**src/rtl/poci_pkg.sv**
```systemverilog
// ============================================================================
// Module      : poci_pkg
// Description : Shared widths and serializer state encoding for poci_regfile.
// Revision    : 1.0 - initial release
// ============================================================================
`default_nettype none

package poci_pkg;

    localparam int DATA_W    = 8;
    localparam int ADDR_W    = 8;
    localparam int BIT_CNT_W = 3;

    typedef enum logic [0:0] {
        IDLE  = 1'b0,
        SHIFT = 1'b1
    } poci_state_t;

endpackage

`default_nettype wire

```
**src/rtl/poci_shifter.sv**
```systemverilog
// ============================================================================
// Module      : poci_shifter
// Description : MSB-first byte serializer; reloads back-to-back every 8 clocks.
// Revision    : 1.0 - initial release
// ============================================================================
`default_nettype none

module poci_shifter
    import poci_pkg::*;
(
    input  logic              sclk,
    input  logic              rstn,
    input  logic              frame_rstn,
    input  logic [DATA_W-1:0] load_data,
    output logic              poci,
    output logic              byte_done
);

    poci_state_t          state;
    logic [BIT_CNT_W-1:0] bit_cnt;
    logic [DATA_W-1:0]    shift_reg;
    logic                 arst_n;

    // A frame timeout abandons the current byte exactly like a full reset does.
    assign arst_n = rstn & frame_rstn;

    always_ff @(posedge sclk or negedge arst_n) begin
        if (!arst_n) begin
            state     <= IDLE;
            bit_cnt   <= '0;
            shift_reg <= '0;
            poci      <= 1'b0;
            byte_done <= 1'b0;
        end else begin
            if (state == IDLE || bit_cnt == '0) begin
                state     <= SHIFT;
                shift_reg <= {load_data[DATA_W-2:0], 1'b0};
                poci      <= load_data[DATA_W-1];
                bit_cnt   <= BIT_CNT_W'(1);
                byte_done <= 1'b0;
            end else begin
                shift_reg <= {shift_reg[DATA_W-2:0], 1'b0};
                poci      <= shift_reg[DATA_W-1];
                byte_done <= (bit_cnt == '1);
                bit_cnt   <= bit_cnt + BIT_CNT_W'(1);
            end
        end
    end

endmodule

`default_nettype wire

```
**src/rtl/poci_regfile.sv**
```systemverilog
// ============================================================================
// Module      : poci_regfile
// Description : Configuration register bank with POCI read-back serializer.
//               Optional POCI_WRITE_COUNT_EN makes the top register a
//               read-only count of accepted writes.
// Revision    : 1.0 - initial release
// ============================================================================
`default_nettype none

module poci_regfile
    import poci_pkg::*;
#(
    parameter int NUM_REGS  = 16,
    parameter int BASE_ADDR = 1
) (
    input  logic                       sclk,
    input  logic                       rstn,
    input  logic                       frame_rstn,
    input  logic                       wr_en,
    input  logic [ADDR_W-1:0]          wr_addr,
    input  logic [DATA_W-1:0]          wr_data,
    input  logic [ADDR_W-1:0]          rd_addr,
    output logic                       poci,
    output logic                       byte_done,
    output logic                       addr_err,
    output logic [DATA_W*NUM_REGS-1:0] regs_flat
);

    localparam int unsigned ADDR_LO = BASE_ADDR;
    localparam int unsigned ADDR_HI = BASE_ADDR + NUM_REGS - 1;
    localparam int unsigned TOP     = NUM_REGS - 1;

    logic [DATA_W-1:0] regs [NUM_REGS];
    logic              wr_in_range;
    logic              rd_in_range;
    logic [ADDR_W-1:0] wr_idx;
    logic [ADDR_W-1:0] rd_idx;
    logic              wr_accept;
    logic [DATA_W-1:0] load_data;

    assign wr_in_range = (32'(wr_addr) >= ADDR_LO) && (32'(wr_addr) <= ADDR_HI);
    assign rd_in_range = (32'(rd_addr) >= ADDR_LO) && (32'(rd_addr) <= ADDR_HI);
    assign wr_idx      = wr_addr - ADDR_W'(BASE_ADDR);
    assign rd_idx      = rd_addr - ADDR_W'(BASE_ADDR);

`ifdef POCI_WRITE_COUNT_EN
    // Writes aimed at the counter are silently ignored: neither stored nor counted.
    assign wr_accept = wr_en && wr_in_range && (wr_idx != ADDR_W'(TOP));
`else
    assign wr_accept = wr_en && wr_in_range;
`endif

    always_ff @(posedge sclk or negedge rstn) begin
        if (!rstn) begin
            for (int i = 0; i < NUM_REGS; i++) begin
                regs[i] <= '0;
            end
            addr_err <= 1'b0;
        end else begin
            if (wr_en && !wr_in_range) begin
                addr_err <= 1'b1;
            end
            for (int i = 0; i < NUM_REGS; i++) begin
                if (wr_accept && wr_idx == ADDR_W'(i)) begin
                    regs[i] <= wr_data;
                end
            end
`ifdef POCI_WRITE_COUNT_EN
            if (wr_accept) begin
                regs[TOP] <= regs[TOP] + DATA_W'(1);
            end
`endif
        end
    end

    always_comb begin
        load_data = '0;
        for (int i = 0; i < NUM_REGS; i++) begin
            if (rd_in_range && rd_idx == ADDR_W'(i)) begin
                load_data = regs[i];
            end
        end
    end

    for (genvar g = 0; g < NUM_REGS; g++) begin : g_flat
        assign regs_flat[DATA_W*g +: DATA_W] = regs[g];
    end

    poci_shifter u_shifter (
        .sclk       (sclk),
        .rstn       (rstn),
        .frame_rstn (frame_rstn),
        .load_data  (load_data),
        .poci       (poci),
        .byte_done  (byte_done)
    );

endmodule

`default_nettype wire

```
**config.mk**
```make
export PLATFORM = asap7
export DESIGN_NAME = poci_regfile
export DESIGN_NICKNAME = d
export VERILOG_FILES = /design/src/rtl/poci_pkg.sv /design/src/rtl/poci_shifter.sv /design/src/rtl/poci_regfile.sv
export SDC_FILE = /design/constraint.sdc
export NUM_CORES = 1
export LEC_CHECK = 0
export BUFFER_PORTS_ARGS = -buffer_cell BUFx3_ASAP7_75t_R
export CORE_ASPECT_RATIO = 1.5
export CORE_MARGIN = 1.5
export CORE_UTILIZATION = 50
export CORNER = BC
export CTS_CLUSTER_DIAMETER = 10
export DETAILED_ROUTE_END_ITERATION = 10
export GPL_ROUTABILITY_DRIVEN = 1
export GPL_TIMING_DRIVEN = 0
export HOLD_SLACK_MARGIN = 15.0
export PLACE_DENSITY = 0.74
export SETUP_SLACK_MARGIN = 10.0
export SLEW_MARGIN = 20
export SYNTH_ARGS = -nofsm -noshare
export SYNTH_HDL_FRONTEND = slang
export SYNTH_SLANG_ARGS = --single-unit
```
**constraint.sdc**
```tcl
# times in ps, capacitances in fF
create_clock -name sclk -period 620 [get_ports sclk]
set_clock_uncertainty 20 [all_clocks]
set_input_delay 93 -clock sclk [delete_from_list [all_inputs] [get_ports sclk]]
set_output_delay 93 -clock sclk [all_outputs]
set_load 5 [all_outputs]
```
==> results of run 1 <==
critical path, stage by stage:
cell	delay (ps)
BUFx3	12
OR4x1	31
BUFx2	25
OR3x1	40
OA22x2	26
OA211x2	28
OA211x2	29
OAI22x1	10
final timing paths:
kind | cells past startpoint | end
worst max-delay path | 8 | u_shifter.shift_reg[6]$_DFF_PN0_
worst min-delay path | 1 | u_shifter.shift_reg[3]$_DFF_PN0_
worst max register to register | 6 | u_shifter.shift_reg[6]$_DFF_PN0_
worst min register to register | 1 | u_shifter.shift_reg[3]$_DFF_PN0_
max in group asynchronous | 3 | u_shifter.shift_reg[7]$_DFF_PN0_
min in group asynchronous | 1 | regs_flat[21]$_DFFE_PN0P_
cells in the mapped netlist, types with 6 or more instances:
library cell / count
AND2x2: 6
AO21x1: 28
BUFx12f: 10
BUFx2: 21
BUFx6f: 15
DFFASRHQNx1: 142
INVx1: 144
NAND2x1: 117
NOR2x1: 28
OA211x2: 9
OA21x2: 118
OA22x2: 29
OAI21x1: 6
OAI22x1: 9
OR2x2: 14
OR3x1: 12
OR4x1: 27
OR5x1: 8
layer usage:
| layer | share of wire, % | GRT usage, % | vias up |
|---|---|---|---|
| M1 | - | - | 3056 |
| M2 | 31 | 23.2 | 4766 |
| M3 | 55 | 26.1 | 601 |
| M4 | 10 | 3.73 | 133 |
| M5 | 3.9 | 3.29 | 4 |
| M6 | 0 | 0 | 2 |
| M7 | 0.096 | 0 | - |
logic make-up after synthesis:
group           after synthesis  share of synthesized area [%]
compound gates              213                           21.3
xor+xnor                      2                          0.297
buf+inv                     195                           11.6
other cells                   1                         0.0387
flops                       142                           47.7
simple gates                229                           19.1
area by class of cell:
cell class / count / share of cell area (%)
Sequential cell: 142 / 37.6
Tap cell: 134 / 2.73
Multi-Input combinational cell: 444 / 32.1
Clock buffer: 17 / 2.35
Inverter: 144 / 4.40
Timing Repair Buffer: 156 / 9.87
Tie cell: 143 / 4.37
Buffer: 51 / 4.74
Clock inverter: 15 / 1.79
report_power, final:
| group | switching (mW) | internal [mW] |
|---|---|---|
| logic | 0.0918 | 0.0702 |
| clock network | 0.165 | 0.172 |
| registers | 0.0249 | 0.329 |
metrics by stage:
stage | area, sq um | instances | utilization [%] | hold slack, ps | total power, mW
final | 143 | 1246 | 64.5 | 14.7 | 0.852
after global routing | 143 | 1246 | 64.5 | 16.4 | 0.871
after CTS | 142 | 1244 | 64.2 | 15.4 | 0.852
after detailed placement | 137 | 1212 | 61.6 | 15.2 | 0.522
after global placement | 137 | 1212 | 61.6 | 15.4 | 0.522
after floorplan | 119 | 924 | - | 14.3 | 0.464
==> key figures, run 1 <==
Yosys
  – Top-area cell type share of the netlist area: 47.7%
  – Fraction of the yosys area taken by sequential cells: between 40% and 50%
  – Yosys top cell by area: DFFASRHQNx1
  – FFs w/ async S/R, synth: 100%
  – #FFs+latches synth: 142
  – Ys Warns: 1
  – Top post-synthesis cells by area: DFFASRHQNx1 48%, OA21x2 11%, NAND2x1 9.1%, INVx1 5.6%, OA22x2 3.7%
  – Synthesized area: between 100 and 150 sq um
  – Main flop type after synthesis: DFFASRHQNx1
  – Post-Synthesis Cells: between 700 and 800
  – Netlist cell types: 36
  – Mean Syn Cell Area: about 0.14 sq um

STA
  – Slew Limit Fails: 0
  – Final worst path period need: between 200 and 300 ps
  – Final setup violating endpoints: 0
  – Setup TNS: 0 ps
  – RSZ-0062 raised after global routing: no
  – Relative slew slack: 76.2%
  – Final worst setup slack: ~350 ps
  – Slew @ Worst Pin: 76.0 ps
  – Final period util: about 44%
  – Hold Violations, Final: 0
  – Highest clock rate: ~3.7 GHz

Clock network
  – H-tree levels: 4
  – CTS Buf Count: 17
  – CTS tree: built
  – Post_cts resized: 0
  – CTS hold repair buffers: 0
  – Clk slew on worst S/H paths: ~16 ps
  – Root buf cell: BUFx4
  – Post-CTS setup buffer count: 0
  – Clk Latency, worst-skew pair: approximately 67 ps
  – Clock sinks: approximately 140
  – CTS Buffer Depth: 2

Setup path
  – Critical Path End Type: flip-flop
  – FF-to-FF setup slack: ~400 ps
  – Crit Path Category: in2reg
  – RR Startpoint: u_shifter.bit_cnt[0]$_DFF_PN0_
  – Critical Path RT: 645 ps
  – Critical-path maximum fanout: 10
  – Critical Path Source: rd_addr[7]
  – WP data arrival: 299 ps
  – Startpoint Class: input port

Routing
  – 1st-iter DRT viols: ~190
  – Residual DRC count: 0
  – Routed Antenna Nets: 0
  – DR vias/cell: 6.87
  – Vias: about 8.6k
  – M2 WL: roughly 1000 microns
  – Per-cell routed wire length: around 2.5 microns
  – WL final: approximately 3.1 mm
  – Routed length on M3: approximately 1.7 mm
  – Routed wl M4: about 320 microns
  – Pre-antenna DRT Iters: 5

Floorplan
  – Die height: 21.4 microns
  – # IOs: around 160
  – Core ar.: roughly 220 sq um
  – Row cnt: 67
  – Die area: between 300 and 400 sq um
  – Die Width: around 15 microns
  – Initial Util: roughly half

Layout
  – Filler cell count: approximately 1.3k
  – Footprint of the multi-input gates: ~46 sq um
  – Area Growth Syn to Fin: 26.7%
  – Fraction of layout cells with a size suffix above 1: between 30% and 40%
  – Max reg flops: roughly 130
  – Layout Nets: about 1.1k
  – Sequential cell area: around 54 sq um
  – Most frequent cells in the layout: 158 x BUFx3, 144 x INVx1, 143 x TIEHIx1, 142 x DFFASRHQNx1, 118 x OA21x2
  – Most common cell after layout, fill and taps aside: BUFx3
  – Inserted Diodes: 0

GRT
  – Total GRT Usage: a little under an eighth
  – Pin count of the biggest net entering global routing: 131
  – Vias in the first global route: slightly below 8k
  – First-pass GRT wire length: 4.59 mm
  – Remaining global-route overflow: 0

Run
  – Max Cap Viol: 0

Power
  – Max VDD drop: roughly 2.7 mV
  – Pwr Density: around 6000 nW/um^2
  – Leakage: 102 nW

Status
  – Outcome: finished clean

Worst hold path
  – Min-Delay Path Class: reg2reg
  – HP Start: u_shifter.shift_reg[2]$_DFF_PN0_

Placed design
  – Buffers on Ports: 154
  – DP HPWL: between 2 and 2.5 mm
  – Post-Place Worst Slack: approximately 290 ps
  – Routability cong.: approximately 0.59
Note: power is estimated with default switching activity, not from simulation.
==> run 2, diff against run 1 <==
--- a/config.mk
+++ b/config.mk
@@ -15,7 +15,7 @@
 export GPL_ROUTABILITY_DRIVEN = 1
 export GPL_TIMING_DRIVEN = 0
 export HOLD_SLACK_MARGIN = 15.0
-export PLACE_DENSITY = 0.74
+export PLACE_DENSITY = 0.77
 export SETUP_SLACK_MARGIN = 10.0
 export SLEW_MARGIN = 20
 export SYNTH_ARGS = -nofsm -noshare
==> constraint.sdc (replaced) <==
# times in ps, capacitances in fF
create_clock -name sclk -period 245 [get_ports sclk]
set_clock_uncertainty 20 [all_clocks]
set_input_delay 36.75 -clock sclk [delete_from_list [all_inputs] [get_ports sclk]]
set_output_delay 36.75 -clock sclk [all_outputs]
set_load 5 [all_outputs]
==> run 2 against run 1 <==
  * Clock power increased to 2.5 times the previous value
  * Setup slack got worse by 330 ps
  * Sequential share of layout area decreased by 1.3 points
  * Critical path depth is 4 higher
  * Largest cell class unchanged
  * Utilization up 2.4 points
  * Critical endpoint is now regs_flat[54]$_DFFE_PN0P_
  * First-iteration DRC count rose by 30%
  * Sequential power rose to 2.5 times the previous value
  * Worst hold slack got worse by 1.3 ps
  * Die area unchanged
  * Combinational power rose to 2.7 times the previous value
  * Global-route usage rose by 0.15 points
==> key figures, run 2 (same netlist as run 1, synthesis figures left out) <==
Placed design
  – Placed inst area: 138 sq um
  – Buffers on Ports: 154
  – Routability cong.: 0.581
  – Post-Place Worst Slack: -20.3 ps
  – DP HPWL: between 2 and 2.5 mm
  – Placed insts: about 1.2k

Setup path
  – Most common cell on crit path: BUFx12f
  – Critical-path maximum fanout: 10
  – Startpoint Class: input port
  – FF-to-FF setup slack: about 24 ps
  – Crit-path slowest cell: OR4x1
  – Max stage delay on crit path: ~30 ps
  – R2r endpoint: u_shifter.shift_reg[6]$_DFF_PN0_
  – Crit Path Category: in2reg
  – RR Startpoint: u_shifter.bit_cnt[0]$_DFF_PN0_
  – Critical Path Source: wr_addr[1]
  – Critical-path cell list: BUFx2 -> BUFx12f -> OR4x1 -> XNOR2x1 -> OR2x6 -> BUFx12f -> OR4x1 -> BUFx2 -> BUFx6f -> BUFx12f -> NAND2x1 -> OA21x2
  – FF-to-FF path depth: 6
  – Critical Path End Type: flip-flop
  – Critical Path RT: approximately 270 ps
  – WP data arrival: ~250 ps

Power
  – Max VDD drop: approximately 5.4 mV
  – Total power: ~2.2 mW
  – Pwr Density: ~15,000 nW/um^2
  – Leakage: between 100 and 150 nW

Layout
  – Inserted Diodes: 0
  – Most common cell after layout, fill and taps aside: BUFx3
  – Core Util, Final: 66.9%
  – Area Growth Syn to Fin: 31.3%
  – Post-route insts no fill: between 1k and 1.5k
  – Design area: between 100 and 150 sq um
  – Most frequent cells in the layout: 156 x BUFx3, 144 x INVx1, 143 x TIEHIx1, 142 x DFFASRHQNx1, 118 x OA21x2
  – Max reg flops: 128
  – Layout Nets: ~1.2k
  – Fraction of layout cells with a size suffix above 1: between 40% and 50%

STA
  – Slew @ Worst Pin: ~93 ps
  – Relative slew slack: 70.8%
  – RSZ-0062 raised after global routing: no
  – Final period util: a little over nine tenths
  – Final setup violating endpoints: 0
  – Hold Violations, Final: 0
  – Highest clock rate: 4.36 GHz
  – Final worst path period need: 229 ps
  – Worst hold slack: 13.4 ps
  – Slew Limit Fails: 0
  – Final worst setup slack: around 16 ps
  – Setup TNS: 0 ps

Routing
  – Vias: 8,974
  – WL final: around 3.2 mm
  – Pre-antenna DRT Iters: 4
  – Routed Antenna Nets: 0
  – Residual DRC count: 0
  – Per-cell routed wire length: 2.45 microns
  – 1st-iter DRT viols: 245
  – DR vias/cell: a little under 7

Run
  – Max Cap Viol: 0

Clock network
  – CTS Buf Count: 17
  – CTS tree: built
  – Clk Latency, worst-skew pair: about 66 ps
  – Post-CTS setup buffer count: 0
  – Clock sinks: about 140
  – Root buf cell: BUFx4
  – CTS Buffer Depth: 2
  – H-tree levels: 4
  – Clk slew on worst S/H paths: between 10 and 15 ps

Floorplan
  – Row cnt: 67
  – Core ar.: roughly 220 sq um
  – # IOs: around 160
  – Die Width: between 15 and 20 microns
  – Initial Util: between 50% and 60%
  – Die height: between 20 and 25 microns
  – Die area: between 300 and 400 sq um

GRT
  – First-pass GRT wire length: 4.68 mm
  – Global-route track usage on M2: 23.4%
  – Remaining global-route overflow: 0
  – Total GRT Usage: a little under an eighth
  – Pin count of the biggest net entering global routing: 121
  – Vias in the first global route: around 8.1k
  – M3 Usage GRT: between 20% and 30%
  – GRT M4 Usage: roughly 2.8%
  – Global route hottest layer: M3

Worst hold path
  – Min-Delay Path Class: in2async

Status
  – Outcome: finished clean
## run 2: cell count changes in the layout (fill, tap and decap cells not counted), moves of 5 or more
cell | previous run | this run
BUFx2 | 21 | 85
NAND2x1 | 117 | 110
BUFx12f | 10 | 15
NAND2x2 | 0 | 7
## run 2: layout make-up
| cell class | count | area [sq um] |
|---|---|---|
| Tap cell | 134 | 3.91 |
| Timing Repair Buffer | 222 | 18.9 |
| Buffer | 51 | 7.71 |
| Fill cell | 1194 | 73.4 |
| Sequential cell | 142 | 53.8 |
| Multi-Input combinational cell | 444 | 46.5 |
| Inverter | 144 | 6.30 |
| Tie cell | 143 | 6.25 |
| Clock inverter | 11 | 1.01 |
| Clock buffer | 21 | 3.86 |
## run 2: per-layer routing
metal	share of wire [%]	wire, microns
M3	55	1780
M7	0	0
M4	10	323
M2	30	969
M5	4.2	136
M6	0.031	1
## run 2: worst max path at each step
stage	to	slack, ps	depth (start not counted)
5_1_grt	regs_flat[54]$_DFFE_PN0P_	14	12
3_5_place_dp	u_shifter.shift_reg[5]$_DFF_PN0_	-20	8
6_report	regs_flat[54]$_DFFE_PN0P_	16	12
3_3_place_gp	u_shifter.shift_reg[5]$_DFF_PN0_	-20	8
2_1_floorplan	regs_flat[78]$_DFFE_PN0P_	-2	10
4_1_cts	regs_flat[54]$_DFFE_PN0P_	20	12
## run 2: power by group
group / switching (mW) / internal, mW / total (mW) / leakage [nW]
sequential: 0.0620 / 0.833 / 0.895 / 18.1
combinational: 0.241 / 0.198 / 0.439 / 86.2
clock: 0.380 / 0.462 / 0.842 / 4.37
## run 2: timing repair
action / in CTS / in global routing
hold endpoints to repair: 229 / 33
hold buffers: 63 / 3
resized for setup: 0 / 0
## run 2: worst max-delay path, delay by kind of cell
family,cells,cell delay (ps)
AOI/OAI and AO/OA,1,17
xor gates and xnor gates,1,20
buffers and inverters,6,91
and+or+nand+nor,4,84
==> run 3, diff against run 2 <==
--- a/config.mk
+++ b/config.mk
@@ -5,6 +5,7 @@
 export SDC_FILE = /design/constraint.sdc
 export NUM_CORES = 1
 export LEC_CHECK = 0
+export ABC_AREA = 1
 export BUFFER_PORTS_ARGS = -buffer_cell BUFx3_ASAP7_75t_R
 export CORE_ASPECT_RATIO = 1.5
 export CORE_MARGIN = 1.5
@@ -15,8 +16,8 @@
 export GPL_ROUTABILITY_DRIVEN = 1
 export GPL_TIMING_DRIVEN = 0
 export HOLD_SLACK_MARGIN = 15.0
-export PLACE_DENSITY = 0.77
-export SETUP_SLACK_MARGIN = 10.0
+export PLACE_DENSITY = 0.76
+export SETUP_SLACK_MARGIN = 20.0
 export SLEW_MARGIN = 20
 export SYNTH_ARGS = -nofsm -noshare
 export SYNTH_HDL_FRONTEND = slang
==> run 3 against run 2 <==
  * Combinational power shrank 36%
  * Final cell count up 7.6%
  * Setup slack better by 4.6 ps
  * Global-route usage shrank 0.12 points
  * Register-to-register slack improved by 4 ps
  * First-iteration DRC count is 23% lower
  * Synthesized cell count grew 11%
  * Clock power up 11%
  * Worst hold slack improved by 6.7 ps
  * Die area up 6.5%
  * Highest routed layer is now M5
==> key figures, run 3 <==
Setup path
  – Max stage delay on crit path: about 26 ps
  – Critical Path End Type: flip-flop
  – Crit Path Category: in2reg
  – WP data arrival: roughly 260 ps
  – Critical Path RT: 281 ps
  – Crit-path slowest cell: BUFx2
  – Startpoint Class: input port
  – Cell family with most CP delay: buffers and inverters
  – RR Startpoint: u_shifter.bit_cnt[0]$_DFF_PN0_
  – WP buf/inv: 5
  – Critical-path cell list: BUFx2 -> BUFx3 -> NOR2x2 -> NAND2x2 -> NOR2x2 -> AO21x1 -> NOR2x2 -> AND3x1 -> BUFx2 -> BUFx3 -> NOR2x1 -> AO21x1 -> BUFx2
  – R2r endpoint: u_shifter.shift_reg[7]$_DFF_PN0_
  – FF-to-FF path depth: 9
  – FF-to-FF setup slack: 29 ps
  – Critical-path maximum fanout: 10

Routing
  – Routed Antenna Nets: 0
  – DR vias/cell: approximately 6.6
  – 1st-iter DRT viols: around 190
  – Residual DRC count: 0
  – Top Layer Used: M5
  – M2 WL: 1.04 mm
  – Vias: around 9.3k
  – Routed length on M3: about 1.8 mm
  – Pre-antenna DRT Iters: 4
  – Routed wl M4: ~330 microns
  – WL final: between 3 and 4 mm
  – Per-cell routed wire length: between 2 and 2.5 microns

Yosys
  – Cell with the most instances after synthesis: INVx1
  – Mean Syn Cell Area: about 0.14 sq um
  – Netlist cell types: 34
  – Fraction of the yosys area taken by sequential cells: approximately 44%
  – Post-synth top cells: 173 x INVx1, 142 x DFFASRHQNx1, 141 x NAND2x1
  – Top-area cell type share of the netlist area: between 40% and 50%
  – #FFs+latches synth: between 100 and 150
  – Top post-synthesis cells by area: DFFASRHQNx1 44%, OAI21x1 12%, NAND2x1 10%, INVx1 6.2%, NOR2x1 4.0%
  – Yosys top cell by area: DFFASRHQNx1
  – Post-Synthesis Cells: 868
  – Synthesized area: between 100 and 150 sq um
  – Main flop type after synthesis: DFFASRHQNx1
  – Ys Warns: 1
  – FFs w/ async S/R, synth: 100%

Status
  – Outcome: finished clean

Clock network
  – CTS Buf Count: 17
  – Clk Latency, worst-skew pair: approximately 64 ps
  – Clock sinks: 142
  – H-tree levels: 4
  – Root buf cell: BUFx4
  – Clk slew on worst S/H paths: ~12 ps
  – CTS Buffer Depth: 2
  – CTS tree: built

Layout
  – Most frequent cells in the layout: 171 x INVx1, 160 x BUFx3, 143 x TIEHIx1, 142 x DFFASRHQNx1, 127 x OAI21x1
  – Sequential cell area: 53.8 sq um
  – Footprint of the multi-input gates: a little under 60 sq um
  – Inserted Diodes: 0
  – Most common cell after layout, fill and taps aside: INVx1
  – Layout Nets: 1,287
  – Max reg flops: approximately 130
  – Fraction of layout cells with a size suffix above 1: between 30% and 40%
  – Area Growth Syn to Fin: 30.7%
  – Filler cell count: ~1.3k

Worst hold path
  – Worst Hold End: u_shifter.shift_reg[3]$_DFF_PN0_
  – Hold path cells: 7
  – HP Start: rd_addr[1]
  – Min-Delay Path Class: in2reg

Placed design
  – Routability cong.: a little under 0.6
  – Post-Place Worst Slack: -26.4 ps
  – Buffers on Ports: between 150 and 200
  – DP HPWL: approximately 2.5 mm

GRT
  – Total GRT Usage: a little under an eighth
  – Vias in the first global route: around 8.3k
  – Pin count of the biggest net entering global routing: ~130
  – First-pass GRT wire length: 4.90 mm
  – Remaining global-route overflow: 0

STA
  – Final worst setup slack: between 20 and 25 ps
  – RSZ-0062 raised after global routing: yes
  – Slew Limit Fails: 0
  – Hold Violations, Final: 0
  – Final setup violating endpoints: 0
  – Highest clock rate: about 4.4 GHz
  – Relative slew slack: 62.7%
  – Final period util: just over 90%
  – Final worst path period need: 225 ps
  – Slew @ Worst Pin: approximately 120 ps

Floorplan
  – Core ar.: 240 sq um
  – Die Width: roughly 16 microns
  – Initial Util: about half
  – # IOs: 159
  – Die area: 348 sq um
  – Row cnt: 70
  – Die height: about 22 microns

Power
  – Leakage: approximately 93 nW
  – Total power: 1.78 mW
  – Pwr Density: about 11,000 nW/um^2
  – Max VDD drop: about 5.7 mV

Run
  – Max Cap Viol: 0
[run 3: changes by cell type after synthesis, moves of 17 or more]
cell / delta
OR4x1: -24
INVx1: +29
OA21x2: -108
NAND2x1: +24
NAND3x1: +30
OAI21x1: +121
NOR2x1: +28
OA22x2: -26
NAND2x2: +17
AOI21x1: +17
[run 3: area by class of cell]
cell class / count / area share (%)
well taps: 140 / 2.56
plain buffers: 34 / 2.68
clock inverters: 6 / 0.330
tie cells: 143 / 3.93
inverters: 175 / 4.85
clock buffers: 26 / 3.10
multi-input cells: 516 / 36.4
repair buffers: 230 / 12.3
flip-flops and latches: 142 / 33.8
[run 3: tightest hold or removal path: stages]
cell     delay, ps
BUFx12f         11
AND2x2          17
NAND3x1         14
OA22x2          14
NAND2x1          6
NOR2x1           8
AOI21x1          7
[run 3: worst max-delay path by stage]
stage / start / endpoint / slack [ps] / cells after the start
floorplan: rd_addr[1] / u_shifter.shift_reg[2]$_DFF_PN0_ / 0.2 / 12
global placement: rd_addr[2] / u_shifter.shift_reg[6]$_DFF_PN0_ / -25 / 12
detailed placement: rd_addr[2] / u_shifter.shift_reg[2]$_DFF_PN0_ / -26 / 12
CTS: u_shifter.bit_cnt[0]$_DFF_PN0_ / u_shifter.shift_reg[7]$_DFF_PN0_ / 22 / 9
global route: wr_addr[0] / regs_flat[9]$_DFFE_PN0P_ / 19 / 12
finish: wr_addr[0] / regs_flat[126]$_DFFE_PN0P_ / 20 / 13
[run 3: cell families (layout without fill, tap and decap cells)]
| family | after synthesis | after routing | share of synthesized area, % |
|---|---|---|---|
| other | 1 | 143 | 0.0359 |
| DFF | 142 | 142 | 44.2 |
| buffers and inverters | 209 | 471 | 9.51 |
| AOI/OAI and AO/OA | 207 | 207 | 19.9 |
| and+or+nand+nor | 306 | 306 | 26.0 |
| xor gates and xnor gates | 3 | 3 | 0.407 |
[run 3: timing repair]
action | in CTS | in global routing
pin swaps | 0 | 0
endpoints found under the hold margin | 204 | 44
gates resized for setup | 1 | 2
gates cloned | 0 | 0
hold buffers | 65 | 6
setup buffers | 1 | 0
setup endpoints to repair | 2 | 12
[run 3: metal layers]
layer | up-vias | global-route usage, %
M5 | 0 | 3.65
M2 | 5206 | 23.8
M6 | 0 | 0
M3 | 650 | 26.0
M7 | - | 0
M1 | 3351 | -
M4 | 122 | 3.16
[run 3: power breakdown]
group / switching, mW / leakage [nW] / internal (mW)
sequential: 0.0125 / 14.7 / 0.550
clock: 0.367 / 5.02 / 0.571
combinational: 0.178 / 73.7 / 0.102
[run 3: metrics by stage]
stage,cells,area (sq um),hold WS [ps],utilization [%],TNS (ps)
after floorplan,1010,130,-0.153,-,0
after global placement,1306,148,23.0,61.6,-1912
after detailed placement,1306,148,23.4,61.6,-2095
after CTS,1404,158,15.0,65.9,0
after global routing,1412,159,17.8,66.4,0
final,1412,159,20.1,66.4,0
